$ cat src/rtl/syndrome_decoder_pipe_pkg.sv
// Shared definitions for the pipelined syndrome decoder: legacy (9,3) code
// constants and the parity-check column helpers used at elaboration time.
package syndrome_decoder_pipe_pkg;

    // Widest P matrix / syndrome the helper functions can describe.
    localparam int MAX_PM_W = 1024;
    localparam int MAX_R_W  = 64;

    // Legacy (9,3) code: data bit i feeds parity bit j when bit i*6+j is set.
    localparam int              LEGACY_N        = 9;
    localparam int              LEGACY_K        = 3;
    localparam logic [17:0]     LEGACY_P_MATRIX = 18'h1D6AE;

    // Column c of H = [P^T | I]: a P row for data columns, one-hot for parity columns.
    function automatic logic [MAX_R_W-1:0] h_column(
        input logic [MAX_PM_W-1:0] pm,
        input int                  n,
        input int                  k,
        input int                  c
    );
        logic [MAX_R_W-1:0] col;
        col = {MAX_R_W{1'b0}};
        if (c < k) begin
            for (int j = 0; j < n - k; j++) begin
                col[j] = pm[c * (n - k) + j];
            end
        end else begin
            col[c - k] = 1'b1;
        end
        return col;
    endfunction

    // True when every H column is non-zero and no two columns are equal,
    // i.e. every single-bit error has a unique, non-zero syndrome.
    function automatic bit h_columns_distinct(
        input logic [MAX_PM_W-1:0] pm,
        input int                  n,
        input int                  k
    );
        bit ok;
        ok = 1'b1;
        for (int a = 0; a < n; a++) begin
            if (h_column(pm, n, k, a) == {MAX_R_W{1'b0}}) begin
                ok = 1'b0;
            end else begin
                ok = ok;
            end
            for (int b = a + 1; b < n; b++) begin
                if (h_column(pm, n, k, a) == h_column(pm, n, k, b)) begin
                    ok = 1'b0;
                end else begin
                    ok = ok;
                end
            end
        end
        return ok;
    endfunction

endpackage

$ cat src/rtl/syndrome_decoder_pipe_syndrome_calc.sv
// Combinational syndrome generator: s = H * cw over GF(2).
module syndrome_calc
    import syndrome_decoder_pipe_pkg::*;
#(
    parameter int                 N        = LEGACY_N,
    parameter int                 K        = LEGACY_K,
    parameter logic [K*(N-K)-1:0] P_MATRIX = LEGACY_P_MATRIX
) (
    input  logic [N-1:0]   cw,
    output logic [N-K-1:0] syn
);

    localparam int                    R      = N - K;
    localparam logic [MAX_PM_W-1:0]   PM_EXT = MAX_PM_W'(P_MATRIX);

    logic [R-1:0] col_s [N];

    for (genvar c = 0; c < N; c++) begin : g_col
        localparam logic [MAX_R_W-1:0] COL_W = h_column(PM_EXT, N, K, c);
        assign col_s[c] = COL_W[R-1:0];
    end

    // XOR together the H columns selected by the set codeword bits.
    always_comb begin
        syn = {R{1'b0}};
        for (int c = 0; c < N; c++) begin
            syn = syn ^ (col_s[c] & {R{cw[c]}});
        end
    end

endmodule

$ cat src/rtl/syndrome_decoder_pipe.sv
// Two-stage syndrome decoder: S1 registers the word and its syndrome, S2
// matches the syndrome against H, corrects a single data error and keeps
// saturating corrected/uncorrectable counters.
module syndrome_decoder_pipe
    import syndrome_decoder_pipe_pkg::*;
#(
    parameter int                 N        = LEGACY_N,
    parameter int                 K        = LEGACY_K,
    parameter logic [K*(N-K)-1:0] P_MATRIX = LEGACY_P_MATRIX,
    parameter int                 CNT_W    = 16
) (
    input  logic             clk,
    input  logic             rst_n,
    input  logic             in_valid,
    output logic             in_ready,
    input  logic [N-1:0]     in_cw,
    input  logic             correct_en,
    output logic             out_valid,
    input  logic             out_ready,
    output logic [K-1:0]     out_data,
    output logic [N-K-1:0]   out_syndrome,
    output logic             out_corr,
    output logic             out_uncorr,
    input  logic             cnt_clr,
    output logic [CNT_W-1:0] corr_cnt,
    output logic [CNT_W-1:0] uncorr_cnt
);

    localparam int                  R       = N - K;
    localparam int                  IDX_W   = $clog2(N);
    localparam logic [MAX_PM_W-1:0] PM_EXT  = MAX_PM_W'(P_MATRIX);
    localparam bit                  H_OK    = h_columns_distinct(PM_EXT, N, K);
    localparam logic [CNT_W-1:0]    CNT_MAX = {CNT_W{1'b1}};

    if ((K < 1) || (K >= N)) begin : g_bad_k
        $error("syndrome_decoder_pipe: K must satisfy 1 <= K < N");
    end else if ((R > MAX_R_W) || (K * R > MAX_PM_W)) begin : g_too_wide
        $error("syndrome_decoder_pipe: code too wide for the H helpers");
    end else if (!H_OK) begin : g_bad_h
        $error("syndrome_decoder_pipe: H columns must be non-zero and distinct");
    end

    // Stage registers
    logic             ready_en_r;
    logic             s1_valid_r;
    logic [N-1:0]     s1_cw_r;
    logic             s1_ce_r;
    logic [R-1:0]     s1_syn_r;
    logic             out_valid_r;
    logic [K-1:0]     out_data_r;
    logic [R-1:0]     out_syn_r;
    logic             out_corr_r;
    logic             out_uncorr_r;
    logic [CNT_W-1:0] corr_cnt_r;
    logic [CNT_W-1:0] uncorr_cnt_r;

    // Combinational signals
    logic [R-1:0]     syn_s;
    logic             s2_load_s;
    logic             in_fire_s;
    logic             out_fire_s;
    logic [R-1:0]     h_col_s [N];
    logic [N-1:0]     hit_s;
    logic             found_s;
    logic [IDX_W-1:0] idx_s;
    logic             zero_s;
    logic             corr_s;
    logic             uncorr_s;
    logic [K-1:0]     data_s;

    syndrome_calc #(
        .N        (N),
        .K        (K),
        .P_MATRIX (P_MATRIX)
    ) u_syndrome_calc (
        .cw  (in_cw),
        .syn (syn_s)
    );

    for (genvar c = 0; c < N; c++) begin : g_match
        localparam logic [MAX_R_W-1:0] COL_W = h_column(PM_EXT, N, K, c);
        assign h_col_s[c] = COL_W[R-1:0];
        assign hit_s[c]   = (s1_syn_r == h_col_s[c]);
    end

    // S2 may take a new word whenever the output slot is empty or being drained.
    assign s2_load_s  = ~out_valid_r | out_ready;
    assign in_ready   = ready_en_r & (~s1_valid_r | s2_load_s);
    assign in_fire_s  = in_valid & in_ready;
    assign out_fire_s = out_valid_r & out_ready;

    // Lowest matching H column wins when resolving the error position.
    always_comb begin
        idx_s = {IDX_W{1'b0}};
        for (int c = N - 1; c >= 0; c--) begin
            idx_s = hit_s[c] ? IDX_W'(c) : idx_s;
        end
        found_s = |hit_s;
    end

    // Classify the S1 word and flip the erroneous data bit when allowed.
    always_comb begin
        zero_s   = (s1_syn_r == {R{1'b0}});
        corr_s   = ~zero_s & found_s;
        uncorr_s = ~zero_s & ~found_s;
        data_s   = s1_cw_r[K-1:0];
        for (int i = 0; i < K; i++) begin
            data_s[i] = data_s[i] ^ (corr_s & s1_ce_r & (idx_s == IDX_W'(i)));
        end
    end

    // Hold in_ready low through reset and enable it from the first clock after release.
    always_ff @(posedge clk or negedge rst_n) begin
        if (!rst_n) begin
            ready_en_r <= 1'b0;
        end else begin
            ready_en_r <= 1'b1;
        end
    end

    // S1: capture the accepted word with its syndrome; empty when it moves on.
    always_ff @(posedge clk or negedge rst_n) begin
        if (!rst_n) begin
            s1_valid_r <= 1'b0;
            s1_cw_r    <= {N{1'b0}};
            s1_ce_r    <= 1'b0;
            s1_syn_r   <= {R{1'b0}};
        end else if (in_fire_s) begin
            s1_valid_r <= 1'b1;
            s1_cw_r    <= in_cw;
            s1_ce_r    <= correct_en;
            s1_syn_r   <= syn_s;
        end else if (s2_load_s) begin
            s1_valid_r <= 1'b0;
        end else begin
            s1_valid_r <= s1_valid_r;
        end
    end

    // S2: output register, frozen while the consumer stalls.
    always_ff @(posedge clk or negedge rst_n) begin
        if (!rst_n) begin
            out_valid_r  <= 1'b0;
            out_data_r   <= {K{1'b0}};
            out_syn_r    <= {R{1'b0}};
            out_corr_r   <= 1'b0;
            out_uncorr_r <= 1'b0;
        end else if (s2_load_s) begin
            out_valid_r <= s1_valid_r;
            if (s1_valid_r) begin
                out_data_r   <= data_s;
                out_syn_r    <= s1_syn_r;
                out_corr_r   <= corr_s;
                out_uncorr_r <= uncorr_s;
            end else begin
                out_data_r   <= out_data_r;
                out_syn_r    <= out_syn_r;
                out_corr_r   <= out_corr_r;
                out_uncorr_r <= out_uncorr_r;
            end
        end else begin
            out_valid_r <= out_valid_r;
        end
    end

    // Saturating delivery counters; a clear overrides a same-cycle increment.
    always_ff @(posedge clk or negedge rst_n) begin
        if (!rst_n) begin
            corr_cnt_r   <= {CNT_W{1'b0}};
            uncorr_cnt_r <= {CNT_W{1'b0}};
        end else if (cnt_clr) begin
            corr_cnt_r   <= {CNT_W{1'b0}};
            uncorr_cnt_r <= {CNT_W{1'b0}};
        end else begin
            if (out_fire_s && out_corr_r && (corr_cnt_r != CNT_MAX)) begin
                corr_cnt_r <= corr_cnt_r + {{(CNT_W-1){1'b0}}, 1'b1};
            end else begin
                corr_cnt_r <= corr_cnt_r;
            end
            if (out_fire_s && out_uncorr_r && (uncorr_cnt_r != CNT_MAX)) begin
                uncorr_cnt_r <= uncorr_cnt_r + {{(CNT_W-1){1'b0}}, 1'b1};
            end else begin
                uncorr_cnt_r <= uncorr_cnt_r;
            end
        end
    end

    assign out_valid    = out_valid_r;
    assign out_data     = out_data_r;
    assign out_syndrome = out_syn_r;
    assign out_corr     = out_corr_r;
    assign out_uncorr   = out_uncorr_r;
    assign corr_cnt     = corr_cnt_r;
    assign uncorr_cnt   = uncorr_cnt_r;

endmodule

$ cat config.mk
export PLATFORM = asap7
export DESIGN_NAME = syndrome_decoder_pipe
export DESIGN_NICKNAME = d
export VERILOG_FILES = /design/src/rtl/syndrome_decoder_pipe_pkg.sv /design/src/rtl/syndrome_decoder_pipe_syndrome_calc.sv /design/src/rtl/syndrome_decoder_pipe.sv
export SDC_FILE = /design/constraint.sdc
export NUM_CORES = 1
export LEC_CHECK = 0
export BUFFER_PORTS_ARGS = -buffer_cell BUFx2_ASAP7_75t_R
export CAP_MARGIN = 5
export CORE_ASPECT_RATIO = 0.5
export CORE_MARGIN = 1
export CORE_UTILIZATION = 57
export CORNER = TC
export CTS_CLUSTER_DIAMETER = 15
export DETAILED_ROUTE_END_ITERATION = 16
export GPL_TIMING_DRIVEN = 1
export PLACE_DENSITY = 0.82
export SLEW_MARGIN = 40
export SYNTH_ARGS = -nofsm -noshare
export SYNTH_HDL_FRONTEND = slang
export SYNTH_SLANG_ARGS = --single-unit
$ cat constraint.sdc
# times in ps, capacitances in fF
create_clock -name clk -period 355 [get_ports clk]
set_input_delay 71 -clock clk [delete_from_list [all_inputs] [get_ports clk]]
set_output_delay 71 -clock clk [all_outputs]
set_load 1 [all_outputs]
==> run_results.csv, run 1 <==
group,metric,value,unit
yosys,yosys.area.top_type,"DFFASRHQNx1",
finish,nNetsFinal,456,
drt,m3WireLength,408,um
pwr,peakVddDrop,0.00428,V
yosys,synth_cell_type_count,27,
finish,final_cells,488,
timing,worst_slew_pin_slew,113,ps
hold_path,worstHoldPathType,"in -> reg",
floorplanning,num_rows,23,
timing,period_needed,336,ps
cts,cts-resized-gates,0,
drt,num_vias,3236,
cts,cts_tree,"done",
yosys,avgSynthCellArea,0.141,um2
yosys,synth_seq_cells,56,
cts,cts_sinks,56,
placed_design,gp_congestion,0.551,
worst_setup_path,slowest_stage,"DFFASRHQNx1",
worst_setup_path,path_class,"reg -> out",
timing,finalMaxSlewViolations,0,
floorplanning,die_x,14.7,um
yosys,yosysTopAreaCellShare,0.463,
placed_design,dp_hpwl,620,um
placed_design,place_area,53.5,um2
cts,htree_levels,2,
cts,clkTransAtPathRegs,31,ps
placed_design,dp_cells,480,
pwr,power.density,6970,mW/mm2
yosys,synth_compound_area_frac,0.112,
yosys,seq_area_frac_synth,0.463,
drt,via_per_inst,6.63,
drt,ant_nets,0,
timing,finalCritPeriodShare,0.946,
drt,dr.pass1.iters,3,
worst_setup_path,cp.required,284,ps
cts,clk_latency,60,ps
finish,drive_above_1_share,0.303,
timing,fin_setup_tns,0,ps
finish,nFillCells,411,
worst_setup_path,cp-start-kind,"flip-flop",
timing,setup_viol,0,
finish,antennaDiodeCount,0,
cts,cts_buffers,5,
floorplanning,die-area,123,um2
timing,grt_setup_unrepaired,"no",
global_route,grt_max_degree,57,
timing,worst_hold_slack,22.2,ps
cts,cts_setup_buffers,0,
drt,drt_iter0_markers,42,
global_route,grt.total_usage,0.0837,
floorplanning,initial_core_util,0.585,
worst_setup_path,crit_chain,"OR3x1 > AND2x2 > BUFx2",
floorplanning,die_h,8.34,um
worst_setup_path,worst_ep_arrival_time,265,ps
drt,wirelength_m2,294,um
floorplanning,ioPinCount,60,
cts,root_buffer,"BUFx4",
timing,clock_skew,4.43,ps
pwr,leakagePower,38.4,nW
drt,detail_route.wirelength,814,um
finish,syn2layout_area_growth,19.1,%
finish,fin_area,54.6,um2
drt,wl_m4,71,um
yosys,synthTopCellsByArea,"DFFASRHQNx1 46%, XNOR2x2 7.0%, INVx1 5.1%",
placed_design,pre_cts_ws,36.8,ps
placed_design,port_buffers,59,
yosys,synth-simple-area-share,0.277,
worst_setup_path,path_max_fanout,12,
yosys,synthXorXnorAreaFrac,0.0769,
timing,setup_slack,19.1,ps
yosys,syn-instance-count,326,
finish,final_cell_mix,"60 x BUFx2, 57 x TIEHIx1, 56 x DFFASRHQNx1",
worst_setup_path,critPathMaxStageDelay,102,ps
drt,post-route-drc-count,0,
global_route,grt_overflow,0,
yosys,synthAdderAreaFrac,0,
global_route,grt_pass1_wl,1330,um
worst_setup_path,end_kind,"output pin",
yosys,synth_comb_area_leader,"simple AND/OR/NAND/NOR gates",
pwr,power,0.381,mW
finish,utilization,0.696,
yosys,netlist_area,45.9,um2
yosys,synth.yosys.warnings,1,
cts,cts_hold_buf,0,
drt,wl_per_cell,1.67,um
job,cap_violations,0,
timing,max_slew_margin,0.647,
floorplanning,core_area,78.5,um2
global_route,grt_pass1_vias,3042,
finish,final_common_cell,"BUFx2",
timing,fmax,2.98,GHz
outcome,outcome,"complete, no violations",
timing,hold_viol_final,0,
cts,clock_path_buffers,2,
[worst paths after layout]
kind | to | slack [ps] | cells past startpoint | start
min | out_valid | 22 | 2 | out_ready
max in group asynchronous | out_data[2] | 292 | 2 | rst_n
max | in_ready | 19 | 3 | out_valid
min in group asynchronous | uncorr_cnt[15] | 28 | 2 | rst_n
min reg2reg | uncorr_cnt[15] | 62 | 1 | uncorr_cnt[15]
max reg2reg | uncorr_cnt[15] | 35 | 5 | uncorr_cnt[1]
[where the power goes]
part | leakage, nW | internal (mW) | switching [mW]
clock | 1.11 | 0.0424 | 0.0596
combinational | 28.5 | 0.0526 | 0.0497
sequential | 8.78 | 0.154 | 0.0225
total | 38.4 | 0.249 | 0.132
[metal layers]
metal  GRT usage  share of wire
M2         0.178           0.36
M3         0.171           0.50
M4        0.0283          0.087
M5        0.0328          0.048
M6             0              0
M7             0              0
[logic make-up after synthesis]
group                     Yosys count
xor gates and xnor gates           22
buffers and inverters              65
and+or+nand+nor                   133
DFF                                56
AOI/OAI and AO/OA                  49
other                               1
[sequential cells by signal, indices dropped and copies added, names as in the netlist, 3 cells and up]
register      flops
out_syndrome      6
s1_cw_r           3
corr_cnt         16
out_data          3
uncorr_cnt       16
s1_syn_r          6
[worst max-delay path: cells and delay by family, from the launching register on]
family	cells	cell delay (ps)
buf+inv	1	20
flops	1	102
simple gates	2	82
[cell usage after synthesis]
| cell type | n |
|---|---|
| AND2x2 | 17 |
| BUFx6f | 1 |
| AND3x2 | 1 |
| OAI22x1 | 1 |
| NOR2x1 | 13 |
| AOI211x1 | 2 |
| NOR3x1 | 6 |
| OA21x2 | 13 |
| OR4x2 | 1 |
| OA211x2 | 3 |
| AND4x1 | 1 |
| OR5x1 | 8 |
| OR4x1 | 17 |
| OAI21x1 | 7 |
| AND5x1 | 3 |
| INVx1 | 53 |
| OR3x1 | 19 |
| AND3x1 | 19 |
| NAND2x1 | 23 |
| AOI21x1 | 4 |
| DFFASRHQNx1 | 56 |
| AO21x1 | 19 |
| TIEHIx1 | 1 |
| XNOR2x2 | 20 |
| BUFx2 | 11 |
| XOR2x2 | 2 |
| OR2x2 | 5 |
[final cells by class]
cell class / count / area (um2) / area share
multi-input combinational: 204 / 21.3 / 0.391
tie: 57 / 2.49 / 0.0456
clock inverter: 1 / 0.321 / 0.00587
inverter: 53 / 2.32 / 0.0424
timing repair buffer: 64 / 4.80 / 0.0878
tap: 46 / 1.34 / 0.0246
clock buffer: 7 / 0.787 / 0.0144
sequential: 56 / 21.2 / 0.389
No activity file was read; power rests on OpenSTA's default activity.
==> inputs of run 2 (changes only) <==
Settings changed: CTS_BUF_LIST from default to BUFx8_ASAP7_75t_R BUFx16f_ASAP7_75t_R, GPL_TIMING_DRIVEN 1 to 0.
==> run 2 against run 1 <==
Net effect: total power increased by 3.8%; sequential power is 4% lower; register-to-register slack worse by 5 ps; wire length rose by 3.9%; largest power group unchanged.
==> run_results.csv, run 2 (same netlist as run 1, synthesis figures left out) <==
group,metric,value,unit
cts,cts_buffers,5,
timing,max_slew_margin,0.479,
finish,multi_input_area,21.3,um2
pwr,power.density,7190,mW/mm2
cts,root_buffer,"BUFx8",
drt,num_vias,3321,
drt,wl_per_cell,1.71,um
cts,cts_hold_buf,0,
global_route,grt_max_degree,57,
pwr,power,0.395,mW
timing,setup_slack,30.3,ps
floorplanning,ioPinCount,60,
finish,antennaDiodeCount,0,
timing,period_needed,325,ps
worst_setup_path,worst_ep_arrival_time,357,ps
job,cap_violations,0,
drt,post-route-drc-count,0,
global_route,grt_pass1_wl,1400,um
global_route,grt.total_usage,0.0884,
floorplanning,die-area,123,um2
finish,final_common_cell,"BUFx2",
timing,worst_slew_pin_slew,167,ps
timing,setup_viol,0,
global_route,grt_pass1_vias,3155,
floorplanning,die_h,8.34,um
finish,seq_area,21.2,um2
cts,cts-resized-gates,0,
placed_design,port_buffers,58,
timing,grt_setup_unrepaired,"no",
placed_design,gp_congestion,0.534,
hold_path,worstHoldPathType,"in -> reg",
finish,drive_above_1_share,0.313,
timing,hold_viol_final,0,
placed_design,pre_cts_ws,29.8,ps
worst_setup_path,path_class,"reg -> reg",
placed_design,dp_hpwl,648,um
finish,nNetsFinal,462,
drt,via_per_inst,6.72,
floorplanning,core_area,78.5,um2
worst_setup_path,cp-start-kind,"flip-flop",
floorplanning,num_rows,23,
cts,clkTransAtPathRegs,19,ps
worst_setup_path,end_kind,"flip-flop",
finish,nFillCells,422,
finish,final_cell_mix,"68 x BUFx2, 57 x TIEHIx1, 56 x DFFASRHQNx1",
drt,ant_nets,0,
timing,fmax,3.08,GHz
timing,fin_setup_tns,0,ps
drt,drt_iter0_markers,74,
timing,finalMaxSlewViolations,0,
timing,finalCritPeriodShare,0.915,
outcome,outcome,"complete, no violations",
floorplanning,die_x,14.7,um
cts,cts_setup_buffers,0,
worst_setup_path,cp.required,387,ps
timing,clock_skew,2.82,ps
cts,clk_latency,50,ps
drt,detail_route.wirelength,846,um
pwr,peakVddDrop,0.00445,V
global_route,grt_overflow,0,
cts,clock_path_buffers,2,
cts,cts_sinks,56,
pwr,leakagePower,39.2,nW
drt,dr.pass1.iters,2,
cts,htree_levels,2,
worst_setup_path,path_max_fanout,7,
floorplanning,initial_core_util,0.585,
cts,cts_tree,"done",
finish,syn2layout_area_growth,19.9,%
-- run 2: changes by cell type in the layout (fill, tap and decap cells not counted) --
cell	change
BUFx3	-3
BUFx8	+5
INVx3	+1
BUFx4	-5
CKINVDCx5p33	-1
INVx2	+1
BUFx2	+8
INVx4	+1
BUFx10	-1
-- run 2: per-layer routing --
layer	GRT usage	vias to the layer above	routed length, um
M6	0	0	0
M7	0	-	0
M1	-	1267	-
M4	0.0287	40	83
M5	0.0307	0	36
M2	0.191	1804	297
M3	0.182	210	428
-- run 2: through the flow --
step                      hold slack [ps]  std cells  area [um2]   util
after floorplan                      49.8        382        48.3      -
after global placement               62.6        486        53.9  0.687
after detailed placement             66.2        486        53.9  0.687
after CTS                            35.8        494        55.0  0.701
after global routing                 34.0        494        55.0  0.701
final                                36.7        494        55.0  0.701
-- run 2: final cells by class --
class | instances | area share
Multi-Input combinational cell | 204 | 0.388
Sequential cell | 56 | 0.386
Timing Repair Buffer | 58 | 0.0771
Tie cell | 57 | 0.0453
Inverter | 53 | 0.0421
Tap cell | 46 | 0.0244
Buffer | 12 | 0.0172
Clock buffer | 5 | 0.0159
Clock inverter | 3 | 0.00398
-- run 2: power by group --
part,internal [mW],switching (mW)
Clock,0.0516,0.0612
Combinational,0.0548,0.0582
Sequential,0.155,0.0146
Total,0.261,0.134
-- run 2: final timing paths --
kind	slack, ps	startpoint	to	cells after the start
max	30	uncorr_cnt[0]	uncorr_cnt[15]	6
max in group asynchronous	271	rst_n	out_data[2]	1
max reg2reg	30	uncorr_cnt[0]	uncorr_cnt[15]	6
min in group asynchronous	46	rst_n	uncorr_cnt[11]	1
min reg2reg	65	uncorr_cnt[15]	uncorr_cnt[15]	1
min	37	out_ready	out_valid	2
-- run 2: critical path, stage by stage (launching register included) --
cell and delay [ps]:
DFFASRHQNx1 62, BUFx6f 25, OR4x2 54, OR5x1 67, OR3x1 47, OR3x1 36
AOI21x1 13
==> inputs of run 3 (changes only) <==
Settings changed: ABC_AREA from default to 1, CORE_MARGIN 1 to 0.75, CORE_UTILIZATION 57 to 58.
==> run 3 against run 2 <==
Net effect: flip-flop and latch count unchanged; sequential share of layout area is 4.1 points lower; non-clock buffer count unchanged; fmax shrank 3.6%; synthesized cell count is 15% higher; clock-buffer cell count did not move; clock power hardly changed; critical path depth rose by 3; final cell count is 11% higher; total power rose by 10%; combinational power increased by 30%; via count up 3.6%; largest cell class unchanged.
==> run_results.csv, run 3 <==
group,metric,value,unit
yosys,netlist_area,51.9,um2
timing,finalMaxSlewViolations,0,
yosys,yosys.area.top_type,"DFFASRHQNx1",
global_route,grt_pass1_wl,1410,um
cts,cts_sinks,56,
floorplanning,initial_core_util,0.601,
drt,post-route-drc-count,0,
worst_setup_path,path_max_fanout,10,
worst_setup_path,r2r_start,"corr_cnt[1]",
timing,worst_hold_slack,33.4,ps
drt,wl_m4,48,um
timing,clock_skew,3.77,ps
timing,finalCritPeriodShare,0.948,
cts,clkTransAtPathRegs,21,ps
placed_design,pre_cts_ws,1.56,ps
finish,final_cell_mix,"63 x BUFx2, 59 x INVx1, 57 x TIEHIx1",
timing,period_needed,337,ps
pwr,peakVddDrop,0.00261,V
finish,antennaDiodeCount,0,
timing,setup_slack,18.3,ps
finish,nFillCells,512,
pwr,power.density,7090,mW/mm2
outcome,outcome,"complete, no violations",
yosys,seq_area_frac_synth,0.409,
drt,ant_nets,0,
finish,syn2layout_area_growth,18.6,%
floorplanning,core_area,86.4,um2
yosys,syn-instance-count,374,
drt,m3WireLength,398,um
global_route,grt_overflow,0,
finish,nNetsFinal,515,
drt,detail_route.wirelength,807,um
timing,setup_viol,0,
timing,fin_setup_tns,0,ps
cts,cts_tree,"done",
yosys,synth_top_flop_cell,"DFFASRHQNx1",
drt,wl_per_cell,1.47,um
global_route,grt.total_usage,0.0876,
floorplanning,die_h,8.19,um
worst_setup_path,worst_ep_arrival_time,371,ps
placed_design,port_buffers,59,
timing,grt_setup_unrepaired,"no",
global_route,grt_max_degree,57,
worst_setup_path,path_class,"reg -> reg",
yosys,synthTopCellsByArea,"DFFASRHQNx1 41%, XOR2x2 7.1%, NAND2x1 6.9%",
global_route,grt_pass1_vias,3192,
cts,cts_hold_buf,0,
hold_path,worstHoldPathType,"in -> async",
finish,final_common_cell,"BUFx2",
floorplanning,die_x,14.9,um
floorplanning,ioPinCount,60,
yosys,yosysTopAreaCellShare,0.409,
timing,max_slew_margin,0.402,
placed_design,gp_congestion,0.588,
placed_design,dp_hpwl,640,um
yosys,synth.yosys.warnings,1,
cts,root_buffer,"BUFx8",
cts,cts_buffers,5,
yosys,synth_cell_type_count,28,
timing,fmax,2.97,GHz
worst_setup_path,rr_worst_depth,9,
worst_setup_path,ff2ff_setup_slack,18,ps
cts,htree_levels,2,
timing,hold_viol_final,0,
drt,wirelength_m2,329,um
worst_setup_path,cp-start-kind,"flip-flop",
timing,worst_slew_pin_slew,191,ps
yosys,synthTopCellsByCount,"59 x INVx1, 56 x DFFASRHQNx1, 41 x NAND2x1",
drt,via_per_inst,6.28,
drt,dr.pass1.iters,3,
cts,clock_path_buffers,2,
cts,clk_latency,51,ps
drt,num_vias,3442,
yosys,yosysMostFrequentCell,"INVx1",
worst_setup_path,cp.required,389,ps
job,cap_violations,0,
floorplanning,die-area,122,um2
drt,drt_iter0_markers,78,
yosys,avgSynthCellArea,0.139,um2
worst_setup_path,critPathLaunch,"corr_cnt[1]",
pwr,leakagePower,43.4,nW
yosys,synth_seq_cells,56,
worst_setup_path,end_kind,"flip-flop",
yosys,synthArstFlopShare,1.00,
finish,drive_above_1_share,0.268,
floorplanning,num_rows,24,
-- run 3: path summary, 6_finish.rpt --
check,to
max,corr_cnt[0]
min,s1_cw_r[2]
max reg2reg,corr_cnt[0]
min reg2reg,out_data[2]
max in group asynchronous,corr_cnt[5]
min in group clk,out_valid
-- run 3: report_power, final --
part	leakage, nW	switching [mW]	total, mW	internal, mW
Clock	1.35	0.0605	0.111	0.0507
Combinational	33.4	0.0825	0.147	0.0641
Sequential	8.62	0.0209	0.179	0.158
-- run 3: logic make-up after synthesis --
logic type             count (synthesis)  synth area share
AND/OR/NAND/NOR                      136             0.271
buffers and inverters                 73            0.0713
flip-flops                            56             0.409
AO/OA/AOI/OAI                         84             0.174
XOR/XNOR                              24            0.0742
other                                  1          0.000843
-- run 3: timing repair --
action | CTS | global route
resized for setup | 0 | 0
setup buffers | 0 | 4
endpoints found under the hold margin | 0 | 0
setup endpoints to repair | 0 | 10
-- run 3: metal layers --
metal,track usage,up-vias,share of wire
M7,0,-,0
M6,0,0,0
M5,0.0280,0,0.037
M4,0.0226,46,0.059
M3,0.176,143,0.49
M2,0.200,1892,0.41
M1,-,1361,-
-- run 3: cell type report --
type,count,area (um2),area share
Tie cell,57,2.49,0.0405
Multi-Input combinational cell,244,26.9,0.437
Buffer,7,0.656,0.0107
Sequential cell,56,21.2,0.345
Clock buffer,5,0.875,0.0142
Clock inverter,2,0.146,0.00237
Tap cell,48,1.40,0.0227
Inverter,66,3.05,0.0495
Timing Repair Buffer,63,4.78,0.0777
-- run 3: critical path: stages, from the launching register on --
cell         delay [ps]
DFFASRHQNx1          77
NOR2x1               31
NAND2x2              24
NOR2x2               24
NAND3x2              28
NOR3x2               24
AOI21x1              42
BUFx6f               38
AOI21x1              14
AOI21x1              15
-- run 3: per-stage QoR --
stage / std cells / utilization / area, um2 / total power, mW
CTS: 544 / 0.707 / 61.1 / 0.435
floorplan: 430 / - / 54.4 / 0.289
detailed placement: 537 / 0.695 / 60.1 / 0.326
global placement: 537 / 0.695 / 60.1 / 0.324
global route: 548 / 0.712 / 61.6 / 0.454
finish: 548 / 0.712 / 61.6 / 0.437
